==> config.mk <==
export PLATFORM = asap7
export DESIGN_NAME = utmi_rx_framer
export DESIGN_NICKNAME = d
export VERILOG_FILES = /design/src/rtl/utmi_rx_framer_pkg.sv /design/src/rtl/utmi_rx_framer.sv
export SDC_FILE = /design/constraint.sdc
export NUM_CORES = 1
export LEC_CHECK = 0
export BUFFER_PORTS_ARGS = -buffer_cell BUFx4_ASAP7_75t_R
export CORE_MARGIN = 2
export CORE_UTILIZATION = 55
export CORNER = BC
export CTS_CLUSTER_SIZE = 25
export DETAILED_ROUTE_END_ITERATION = 6
export GPL_ROUTABILITY_DRIVEN = 0
export PLACE_DENSITY = 0.81
export RECOVER_POWER = 50
export SYNTH_ARGS = -nofsm -noshare
export SYNTH_HDL_FRONTEND = slang
export SYNTH_SLANG_ARGS = --single-unit
==> constraint.sdc <==
# times in ps, capacitances in fF
create_clock -name clock -period 389 [get_ports clock]
set_input_delay 19.45 -clock clock [delete_from_list [all_inputs] [get_ports clock]]
set_output_delay 19.45 -clock clock [all_outputs]
set_load 0.5 [all_outputs]
==> src/rtl/utmi_rx_framer_pkg.sv <==
// Shared constants for the UTMI receive framer: error codes, length limit and
// one-hot receive state encodings.
package utmi_rx_framer_pkg;

  localparam int unsigned MAX_PACKET_LEN_DEF = 1027;

  localparam logic [1:0] RXERR_NONE     = 2'b00;
  localparam logic [1:0] RXERR_PHY      = 2'b01;
  localparam logic [1:0] RXERR_BABBLE   = 2'b10;
  localparam logic [1:0] RXERR_OVERFLOW = 2'b11;

  localparam logic [3:0] ST_IDLE    = 4'b0001;
  localparam logic [3:0] ST_RECV    = 4'b0010;
  localparam logic [3:0] ST_LAST    = 4'b0100;
  localparam logic [3:0] ST_DISCARD = 4'b1000;

endpackage

==> src/rtl/utmi_rx_framer.sv <==
// UTMI receive byte stream to AXI4-Stream framer: one hold byte delays output
// so TLAST can be attached when RxActive drops; errors truncate the packet.
module utmi_rx_framer
  import utmi_rx_framer_pkg::*;
#(
  parameter int unsigned MAX_PACKET_LEN = MAX_PACKET_LEN_DEF,
  parameter int unsigned LEN_WIDTH      = 11
) (
  input  logic       clock,
  input  logic       reset,
  input  logic       utmi_rxactive_i,
  input  logic       utmi_rxvalid_i,
  input  logic       utmi_rxerror_i,
  input  logic [7:0] utmi_data_i,
  output logic       m_tvalid_o,
  input  logic       m_tready_i,
  output logic       m_tlast_o,
  output logic [7:0] m_tdata_o,
  output logic       rx_busy_o,
  output logic       rx_err_o,
  output logic [1:0] rx_err_type_o
);

  localparam logic [LEN_WIDTH-1:0] MAX_LEN = LEN_WIDTH'(MAX_PACKET_LEN);

  logic [3:0]           state_q, state_d;
  logic [7:0]           hold_q, hold_d;
  logic                 hold_vld_q, hold_vld_d;
  logic [LEN_WIDTH-1:0] len_q, len_d;
  logic                 tvalid_q, tvalid_d;
  logic                 tlast_q, tlast_d;
  logic [7:0]           tdata_q, tdata_d;
  logic                 err_q, err_d;
  logic [1:0]           err_type_q, err_type_d;

  logic                 out_free;
  logic                 in_pkt;
  logic                 eff_hold_vld;
  logic [LEN_WIDTH-1:0] eff_len;
  logic                 term;

  assign out_free     = !tvalid_q || m_tready_i;
  // IDLE with RxActive high is treated as the first RECV cycle so a byte
  // arriving together with the envelope start is not lost.
  assign in_pkt       = (state_q == ST_RECV) || (state_q == ST_IDLE && utmi_rxactive_i);
  assign eff_hold_vld = (state_q == ST_RECV) && hold_vld_q;
  assign eff_len      = (state_q == ST_RECV) ? len_q : '0;

  // NOTE: every signal written here gets a default first so no latch is inferred.
  always_comb begin
    state_d    = state_q;
    hold_d     = hold_q;
    hold_vld_d = hold_vld_q;
    len_d      = len_q;
    tvalid_d   = tvalid_q && !m_tready_i;
    tlast_d    = tlast_q;
    tdata_d    = tdata_q;
    err_d      = 1'b0;
    err_type_d = err_type_q;
    term       = 1'b0;

    case (state_q)
      ST_IDLE, ST_RECV: begin
        if (in_pkt) begin
          state_d    = ST_RECV;
          hold_vld_d = eff_hold_vld;
          len_d      = eff_len;
          if (utmi_rxerror_i) begin
            err_d      = 1'b1;
            err_type_d = RXERR_PHY;
            term       = 1'b1;
          end else if (utmi_rxvalid_i && eff_len == MAX_LEN) begin
            err_d      = 1'b1;
            err_type_d = RXERR_BABBLE;
            term       = 1'b1;
          end else if (utmi_rxvalid_i && eff_hold_vld && !out_free) begin
            // Keep the beat already presented; it becomes the packet's last.
            err_d      = 1'b1;
            err_type_d = RXERR_OVERFLOW;
            tlast_d    = 1'b1;
            hold_vld_d = 1'b0;
            state_d    = ST_DISCARD;
          end else if (utmi_rxvalid_i) begin
            len_d = eff_len + 1'b1;
            if (eff_hold_vld) begin
              tvalid_d = 1'b1;
              tdata_d  = hold_q;
              tlast_d  = 1'b0;
            end
            hold_d     = utmi_data_i;
            hold_vld_d = 1'b1;
            if (!utmi_rxactive_i) state_d = ST_LAST;
          end else if (!utmi_rxactive_i) begin
            state_d = eff_hold_vld ? ST_LAST : ST_IDLE;
          end
        end
      end
      ST_LAST: begin
        if (out_free) begin
          tvalid_d   = 1'b1;
          tdata_d    = hold_q;
          tlast_d    = 1'b1;
          hold_vld_d = 1'b0;
          state_d    = ST_IDLE;
        end
      end
      ST_DISCARD: begin
        hold_vld_d = 1'b0;
        if (!utmi_rxactive_i) state_d = ST_IDLE;
      end
      default: state_d = ST_IDLE;
    endcase

    // Truncation: flush the held byte as the last beat, or mark the beat
    // still stuck in the output slot as last if the slot cannot take it.
    if (term) begin
      hold_vld_d = 1'b0;
      state_d    = ST_DISCARD;
      if (eff_hold_vld) begin
        if (out_free) begin
          tvalid_d = 1'b1;
          tdata_d  = hold_q;
          tlast_d  = 1'b1;
        end else begin
          tlast_d = 1'b1;
        end
      end
    end
  end

  // NOTE: sequential state uses non-blocking assignments only.
  always_ff @(posedge clock or posedge reset) begin
    if (reset) begin
      state_q    <= ST_IDLE;
      hold_q     <= '0;
      hold_vld_q <= 1'b0;
      len_q      <= '0;
      tvalid_q   <= 1'b0;
      tlast_q    <= 1'b0;
      tdata_q    <= '0;
      err_q      <= 1'b0;
      err_type_q <= RXERR_NONE;
    end else begin
      state_q    <= state_d;
      hold_q     <= hold_d;
      hold_vld_q <= hold_vld_d;
      len_q      <= len_d;
      tvalid_q   <= tvalid_d;
      tlast_q    <= tlast_d;
      tdata_q    <= tdata_d;
      err_q      <= err_d;
      err_type_q <= err_type_d;
    end
  end

  assign m_tvalid_o    = tvalid_q;
  assign m_tlast_o     = tlast_q;
  assign m_tdata_o     = tdata_q;
  assign rx_busy_o     = (state_q != ST_IDLE);
  assign rx_err_o      = err_q;
  assign rx_err_type_o = err_type_q;

endmodule

==> flow_summary.toml, run 1 <==
[status]
status = "complete, no violations"

[drt]
routed_via_density = 6.35
ant_nets = 0
num_vias = 2186
routedWlPerCell_um = 1.60
drt_iter0_markers = 46
drt_wl_total_um = 550
drt_first_pass_iters = 2
drc = 0

[placement]
placed_area_sq_um = 36.6
pre_cts_ws_ps = 95.9
dp_hpwl_um = 427
portBuffers = 27

[worst_setup_path]
cpMostUsedCell = "OR3x1"
endpoint_kind = "flop"
crit_chain = "INVx1 -> AND4x1 -> NOR2x1 -> OR3x1 -> OR3x1 -> XNOR2x1"
worst-path-buf-inv = 1
critPathLaunchType = "flop"
crit_type = "reg2reg"
crit_path_max_fanout = 19
crit_required_ps = 416
max_stage_delay_ps = 68
crit_family = "simple AND/OR/NAND/NOR gates"
cp.arrival_ps = 327
slowest_stage = "OR3x1"

[final_layout]
area_delta_synth_final_pct = 21.7
nets = 303
final_area_sq_um = 38.1
num_antenna_cells = 0
utilization = 0.701
n_fill_cell = 286
final_layout_size_suffix_gt1_frac = 0.283

[sta]
layout_setup_ws_ps = 88.3
setup_viol = 0
fin_skew_ps = 4.08
rsz0062_at_grt = "false"
drv_slew = 0
final_hold_viol_count = 0
tightest_slew_ps = 121
max_freq_mhz = 3330
tns_ps = 0
fin_crit_sh = 0.773
fin_crit_ps = 301
max-slew-margin-rel = 0.621

[global_routing]
grt_max_degree = 38
grt_usage = 0.0527
grt_overflow = 0
grt_pass1_wl_um = 943
grt_pass1_vias = 2010

[cts]
cts_buffer_depth = 2
path_clk_slew_ps = 29
h-tree-depth = 2
cts_tree = "built"
clock-sinks = 37
cts_made_buffers = 5
cts_setup_buffers = 0
clk_latency_ps = 40
cts-root-buf = "BUFx2"

[floorplan]
core-area_sq_um = 54.3
ios = 28
dieHeight_um = 11.5
start_util = 0.576
num_rows = 27
die_area_sq_um = 133
die_w_um = 11.5

[yosys]
syn_area_sq_um = 31.3
syn_inst = 214
synth.area.top_cells = "DFFASRHQNx1 (45%), NOR2x1 (5.0%), OA21x2 (4.2%)"
yosys.area.top_type_share = 0.448
async_reset_ff_frac = 1.00
syn_avg_cell_area_sq_um = 0.146
ys.warnings.count = 1
synth_area_leader_cell = "DFFASRHQNx1"
ys_seq_area_frac = 0.448
synth_flop_cell = "DFFASRHQNx1"
synth_cell_types = 34
ys_ff_latch = 37

[run]
drv_cap = 0

[hold_path]
hold_path.class = "in2reg"

[power_and_ir_drop]
p_leak_nw = 20.3
pwr_density_cell_nw_per_um2 = 9840
ir_drop_mv = 3.46
total_power_uw = 375
[worst min-delay path, stage by stage]
cell,delay (ps)
BUFx4,18
OR4x1,14
AOI21x1,7
[routing by layer]
layer,share of wire,vias to the layer above,track usage,wire length [um]
M1,-,841,-,-
M2,0.36,1174,0.120,197
M3,0.50,151,0.104,274
M4,0.10,20,0.0122,55
M5,0.042,0,0.0201,23
M6,0,0,0,0
M7,0,-,0,0
[state kept, by name (all words and copies together) (netlist names)]
signal,cells
hold_vld_q,1
m_tlast_o,1
rx_err_o,1
m_tdata_o,8
len_q,11
state_q,4
rx_err_type_o,2
m_tvalid_o,1
hold_q,8
[power by group]
part / switching, mW / internal [mW] / total (mW)
clock network: 0.0529 / 0.0388 / 0.0918
logic: 0.0481 / 0.0611 / 0.109
registers: 0.0253 / 0.148 / 0.174
[cells in the final DEF (no fill, tap or decap), types with 3 or more instances in the layout]
cell / netlist / layout
AND2x2: 6 / 6
AND3x1: 14 / 14
AND4x1: 6 / 6
AND5x2: 3 / 3
AO21x1: 8 / 8
AOI21x1: 11 / 11
BUFx2: 2 / 15
BUFx4: 0 / 27
DFFASRHQNx1: 37 / 37
INVx1: 28 / 28
NAND2x1: 15 / 15
NOR2x1: 18 / 18
OA21x2: 13 / 13
OR2x2: 9 / 9
OR3x1: 7 / 7
OR4x1: 10 / 10
TIEHIx1: 1 / 37
XNOR2x1: 4 / 4
[per-stage QoR]
stage	std cells	hold slack (ps)
global placement	327	39.8
CTS	344	3.04
finish	344	3.66
floorplan	250	18.3
global route	344	2.39
detailed placement	327	40.0
[cell families after synthesis]
kind of cell | count (synthesis) | share of synthesized area
AND/OR/NAND/NOR | 94 | 0.298
AO/OA/AOI/OAI | 44 | 0.165
flip-flops | 37 | 0.448
other | 1 | 0.00140
buffers and inverters | 33 | 0.0596
XOR/XNOR | 5 | 0.0275
[final timing paths]
kind / from / end / slack, ps / cells after the start
worst max-delay path: state_q[0] / len_q[5] / 88 / 6
worst min-delay path: utmi_rxerror_i / state_q[0] / 4 / 3
worst max register to register: state_q[0] / len_q[5] / 88 / 6
worst min register to register: rx_err_type_o[0] / rx_err_type_o[0] / 40 / 1
max in group asynchronous: reset / state_q[0] / 323 / 3
min in group asynchronous: reset / len_q[8] / 19 / 3
[final cells by class]
cell class | instances | area (sq um) | share of cell area
Tie cell | 37 | 1.62 | 0.0425
Multi-Input combinational cell | 143 | 15.4 | 0.403
Clock buffer | 6 | 0.598 | 0.0157
Tap cell | 54 | 1.57 | 0.0414
Sequential cell | 37 | 14.0 | 0.368
Timing Repair Buffer | 37 | 3.48 | 0.0915
Clock inverter | 2 | 0.190 | 0.00498
Inverter | 28 | 1.22 | 0.0322
[synthesized netlist by cell type (2+ instances only)]
cell type    count
AND2x2           6
AND3x1          14
AND4x1           6
AND5x2           3
AO21x1           8
AO32x1           2
AOI211x1         2
AOI21x1         11
AOI22x1          2
BUFx2            2
DFFASRHQNx1     37
INVx1           28
NAND2x1         15
NOR2x1          18
OA21x2          13
OAI21x1          2
OR2x2            9
OR3x1            7
OR4x1           10
OR5x1            2
XNOR2x1          4
[timing repair]
action,CTS,global route
hold buffers,9,0
gates resized for setup,0,0
hold endpoints to repair,9,0
Note: power is estimated with default switching activity, not from simulation.
==> run 2: changes to the inputs <==
--- a/config.mk
+++ b/config.mk
@@ -5,6 +5,7 @@
 export SDC_FILE = /design/constraint.sdc
 export NUM_CORES = 1
 export LEC_CHECK = 0
+export ABC_AREA = 1
 export BUFFER_PORTS_ARGS = -buffer_cell BUFx4_ASAP7_75t_R
 export CORE_MARGIN = 2
 export CORE_UTILIZATION = 55
==> constraint.sdc (replaced) <==
# times in ps, capacitances in fF
create_clock -name clock -period 300 [get_ports clock]
set_input_delay 15 -clock clock [delete_from_list [all_inputs] [get_ports clock]]
set_output_delay 15 -clock clock [all_outputs]
set_load 0.5 [all_outputs]
==> run 2 against run 1 <==
The run now ends with negative hold slack unresolved. Design area increased by 16%. Flip-flop and latch count unchanged. Wire length up 18%. Maximum frequency rose by 13%. Sequential power is 56% higher. Combinational power grew to 2.7 times the previous value. Clock power grew 48%. Final cell count rose by 23%. Clock skew shrank 0.16 ps. Sequential share of layout area decreased by 5.2 points. Die area rose by 12%.
==> flow_summary.toml, run 2 <==
[power_and_ir_drop]
clkPwrFrac = 0.192
ir_drop_mv = 3.33
swShare = 0.362
pwr_density_cell_nw_per_um2 = 15900
p_int_uw = 451
p_comb_frac = 0.424
switchingPower_uw = 256
p_leak_nw = 23.0
seqPwrFrac = 0.385

[sta]
fin_crit_sh = 0.884
final_hold_viol_count = 1
rsz0062_at_grt = "false"
hold_slack_ps = -0.336
max-slew-margin-rel = 0.687
fin_crit_ps = 265
max_freq_mhz = 3770
tightest_slew_ps = 100
setup_viol = 0
drv_slew = 0
fin_skew_ps = 3.92
tns_ps = 0

[final_layout]
nets = 377
area_delta_synth_final_pct = 20.2
final_layout_size_suffix_gt1_frac = 0.245
layoutNonFillerInstCount = 422
final_common_cell = "INVx1"
layout_common_cells = "INVx1 (52), NAND2x1 (44), NOR2x1 (41)"
num_antenna_cells = 0
largest_reg_flops = 11
top_register = "len_q"

[worst_setup_path]
crit_type = "reg2reg"
worst-path-buf-inv = 3
cp-endpoint = "m_tdata_o[4]"
cp.arrival_ps = 291
worstSetupPathDepth = 12
critPathLaunchType = "flop"
reg2regPathDepth = 12
crit_required_ps = 326
crit_path_max_fanout = 8
endpoint_kind = "flop"
worstSetupStartpoint = "state_q[1]"
crit_chain = "INVx4 -> NAND2x2 -> NOR2x2 -> NAND2x2 -> INVx4 -> NAND2x2 -> OAI21x1 -> OAI21x1 -> INVx5 -> NAND2x2 -> NOR2x1 -> NOR2x1"
crit_family = "simple AND/OR/NAND/NOR gates"
max_stage_delay_ps = 59
r2r-start = "state_q[1]"
slowest_stage = "DFFASRHQNx1"
r2r_end = "m_tdata_o[4]"
worst-r2r-setup-slack_ps = 35
cpMostUsedCell = "NAND2x2"

[yosys]
syn_avg_cell_area_sq_um = 0.129
ys_ff_latch = 37
ys.warnings.count = 1
ys_seq_area_frac = 0.380
yosys.cell_count.top_type = "INVx1"
synth_cell_types = 29
synth.area.top_cells = "DFFASRHQNx1 (38%), NAND2x1 (10%), NOR2x1 (9.7%)"
synth_commonest_cells = "INVx1 (52), NAND2x1 (44), NOR2x1 (41)"
async_reset_ff_frac = 1.00
yosys.area.top_type_share = 0.380
synth_flop_cell = "DFFASRHQNx1"
syn_inst = 285
synth_area_leader_cell = "DFFASRHQNx1"
syn_area_sq_um = 36.9

[drt]
routed_via_density = 5.94
ant_nets = 0
routedWlPerCell_um = 1.54
drt_iter0_markers = 30
wl_m4_um = 56
wl_m2_um = 251
route.m3.wl_um = 323
num_vias = 2507
drt_wl_total_um = 651
drt_first_pass_iters = 3
drc = 0

[cts]
hold_buffers = 10
h-tree-depth = 2
cts_buffer_depth = 2
cts_tree = "built"
path_clk_slew_ps = 24
clock-sinks = 37
cts_setup_buffers = 0
clk_latency_ps = 39
cts_resized = 0
cts-root-buf = "BUFx2"
cts_made_buffers = 5

[floorplan]
die_area_sq_um = 149
start_util = 0.582
num_rows = 29
core-area_sq_um = 63.4
dieHeight_um = 12.2
die_w_um = 12.2
ios = 28

[global_routing]
grt_pass1_wl_mm = 1.11
grt_max_degree = 23
grt_usage = 0.0554
grt_pass1_vias = 2433
grt_overflow = 0

[placement]
dp.cells = 404
dp_hpwl_um = 536
portBuffers = 27

[status]
status = "finished with violations"
violations = "negative hold slack"

[hold_path]
hold_path.class = "in2async"

[run]
drv_cap = 0
-- run 2: cell count changes after synthesis, sizes merged, moves of 8 or more --
| cell | change |
|---|---|
| OAI21 | +16 |
| NAND3 | +10 |
| NAND2 | +36 |
| AND3 | -10 |
| OR2 | -8 |
| NOR2 | +25 |
| INV | +29 |
-- run 2: per-stage QoR --
stage / setup slack, ps / instance area, sq um / utilization / hold slack, ps / total power [mW]
final: 34.7 / 44.3 / 0.699 / -0.336 / 0.707
after global routing: 22.3 / 44.3 / 0.699 / 1.05 / 0.733
after CTS: 36.0 / 44.4 / 0.699 / 0.488 / 0.711
after detailed placement: 40.5 / 42.7 / 0.673 / 36.9 / 0.575
after global placement: 44.5 / 42.7 / 0.673 / 37.0 / 0.572
after floorplan: 53.5 / 38.5 / - / 19.9 / 0.494
-- run 2: metal layers --
layer,up-vias,share of wire,track usage
M7,-,0,0
M6,0,0,0
M5,0,0.031,0.0136
M4,22,0.086,0.0159
M3,126,0.50,0.114
M2,1364,0.39,0.125
M1,995,-,-
-- run 2: worst min-delay path by stage --
stage                        start  cells after the start  slack, ps         to
detailed placement  utmi_data_i[3]                      2         37  hold_q[3]
CTS                          reset                      2        0.5  hold_q[4]
global route                 reset                      2          1   len_q[6]
floorplan           utmi_data_i[0]                      1         20  hold_q[0]
finish                       reset                      2       -0.3  hold_q[4]
global placement    utmi_data_i[3]                      2         37  hold_q[3]
-- run 2: power by group through the flow --
| stage | Clock (mW) | Combinational (mW) | Sequential, mW |
|---|---|---|---|
| floorplan | 0 | 0.222 | 0.272 |
| global placement | 0 | 0.295 | 0.277 |
| detailed placement | 0 | 0.298 | 0.277 |
| CTS | 0.137 | 0.302 | 0.272 |
| global route | 0.142 | 0.316 | 0.275 |
| finish | 0.136 | 0.299 | 0.272 |
-- run 2: final cells by class --
class                      count  area, sq um
inverter                      57         2.70
clock buffer                   8        0.948
multi-input combinational    187         19.8
timing repair buffer          38         3.56
sequential                    37         14.0
tap                           58         1.69
tie                           37         1.62
fill                         342         19.1
-- run 2: cells by family (layout without fill, tap and decap cells) --
kind of cell           count (synthesis)  in the layout  synth area share
AND/OR/NAND/NOR                      130            130             0.362
buffers and inverters                 60            103            0.0822
AO/OA/AOI/OAI                         52             52             0.153
flip-flops                            37             37             0.380
XOR/XNOR                               5              5            0.0217
other                                  1             37           0.00119
-- run 2: worst register-to-register path: stages (launching register included) --
cell,delay [ps]
DFFASRHQNx1,59
INVx4,10
NAND2x2,12
NOR2x2,25
NAND2x2,24
INVx4,10
NAND2x2,12
OAI21x1,16
OAI21x1,30
INVx5,15
NAND2x2,21
NOR2x1,12
NOR2x1,8
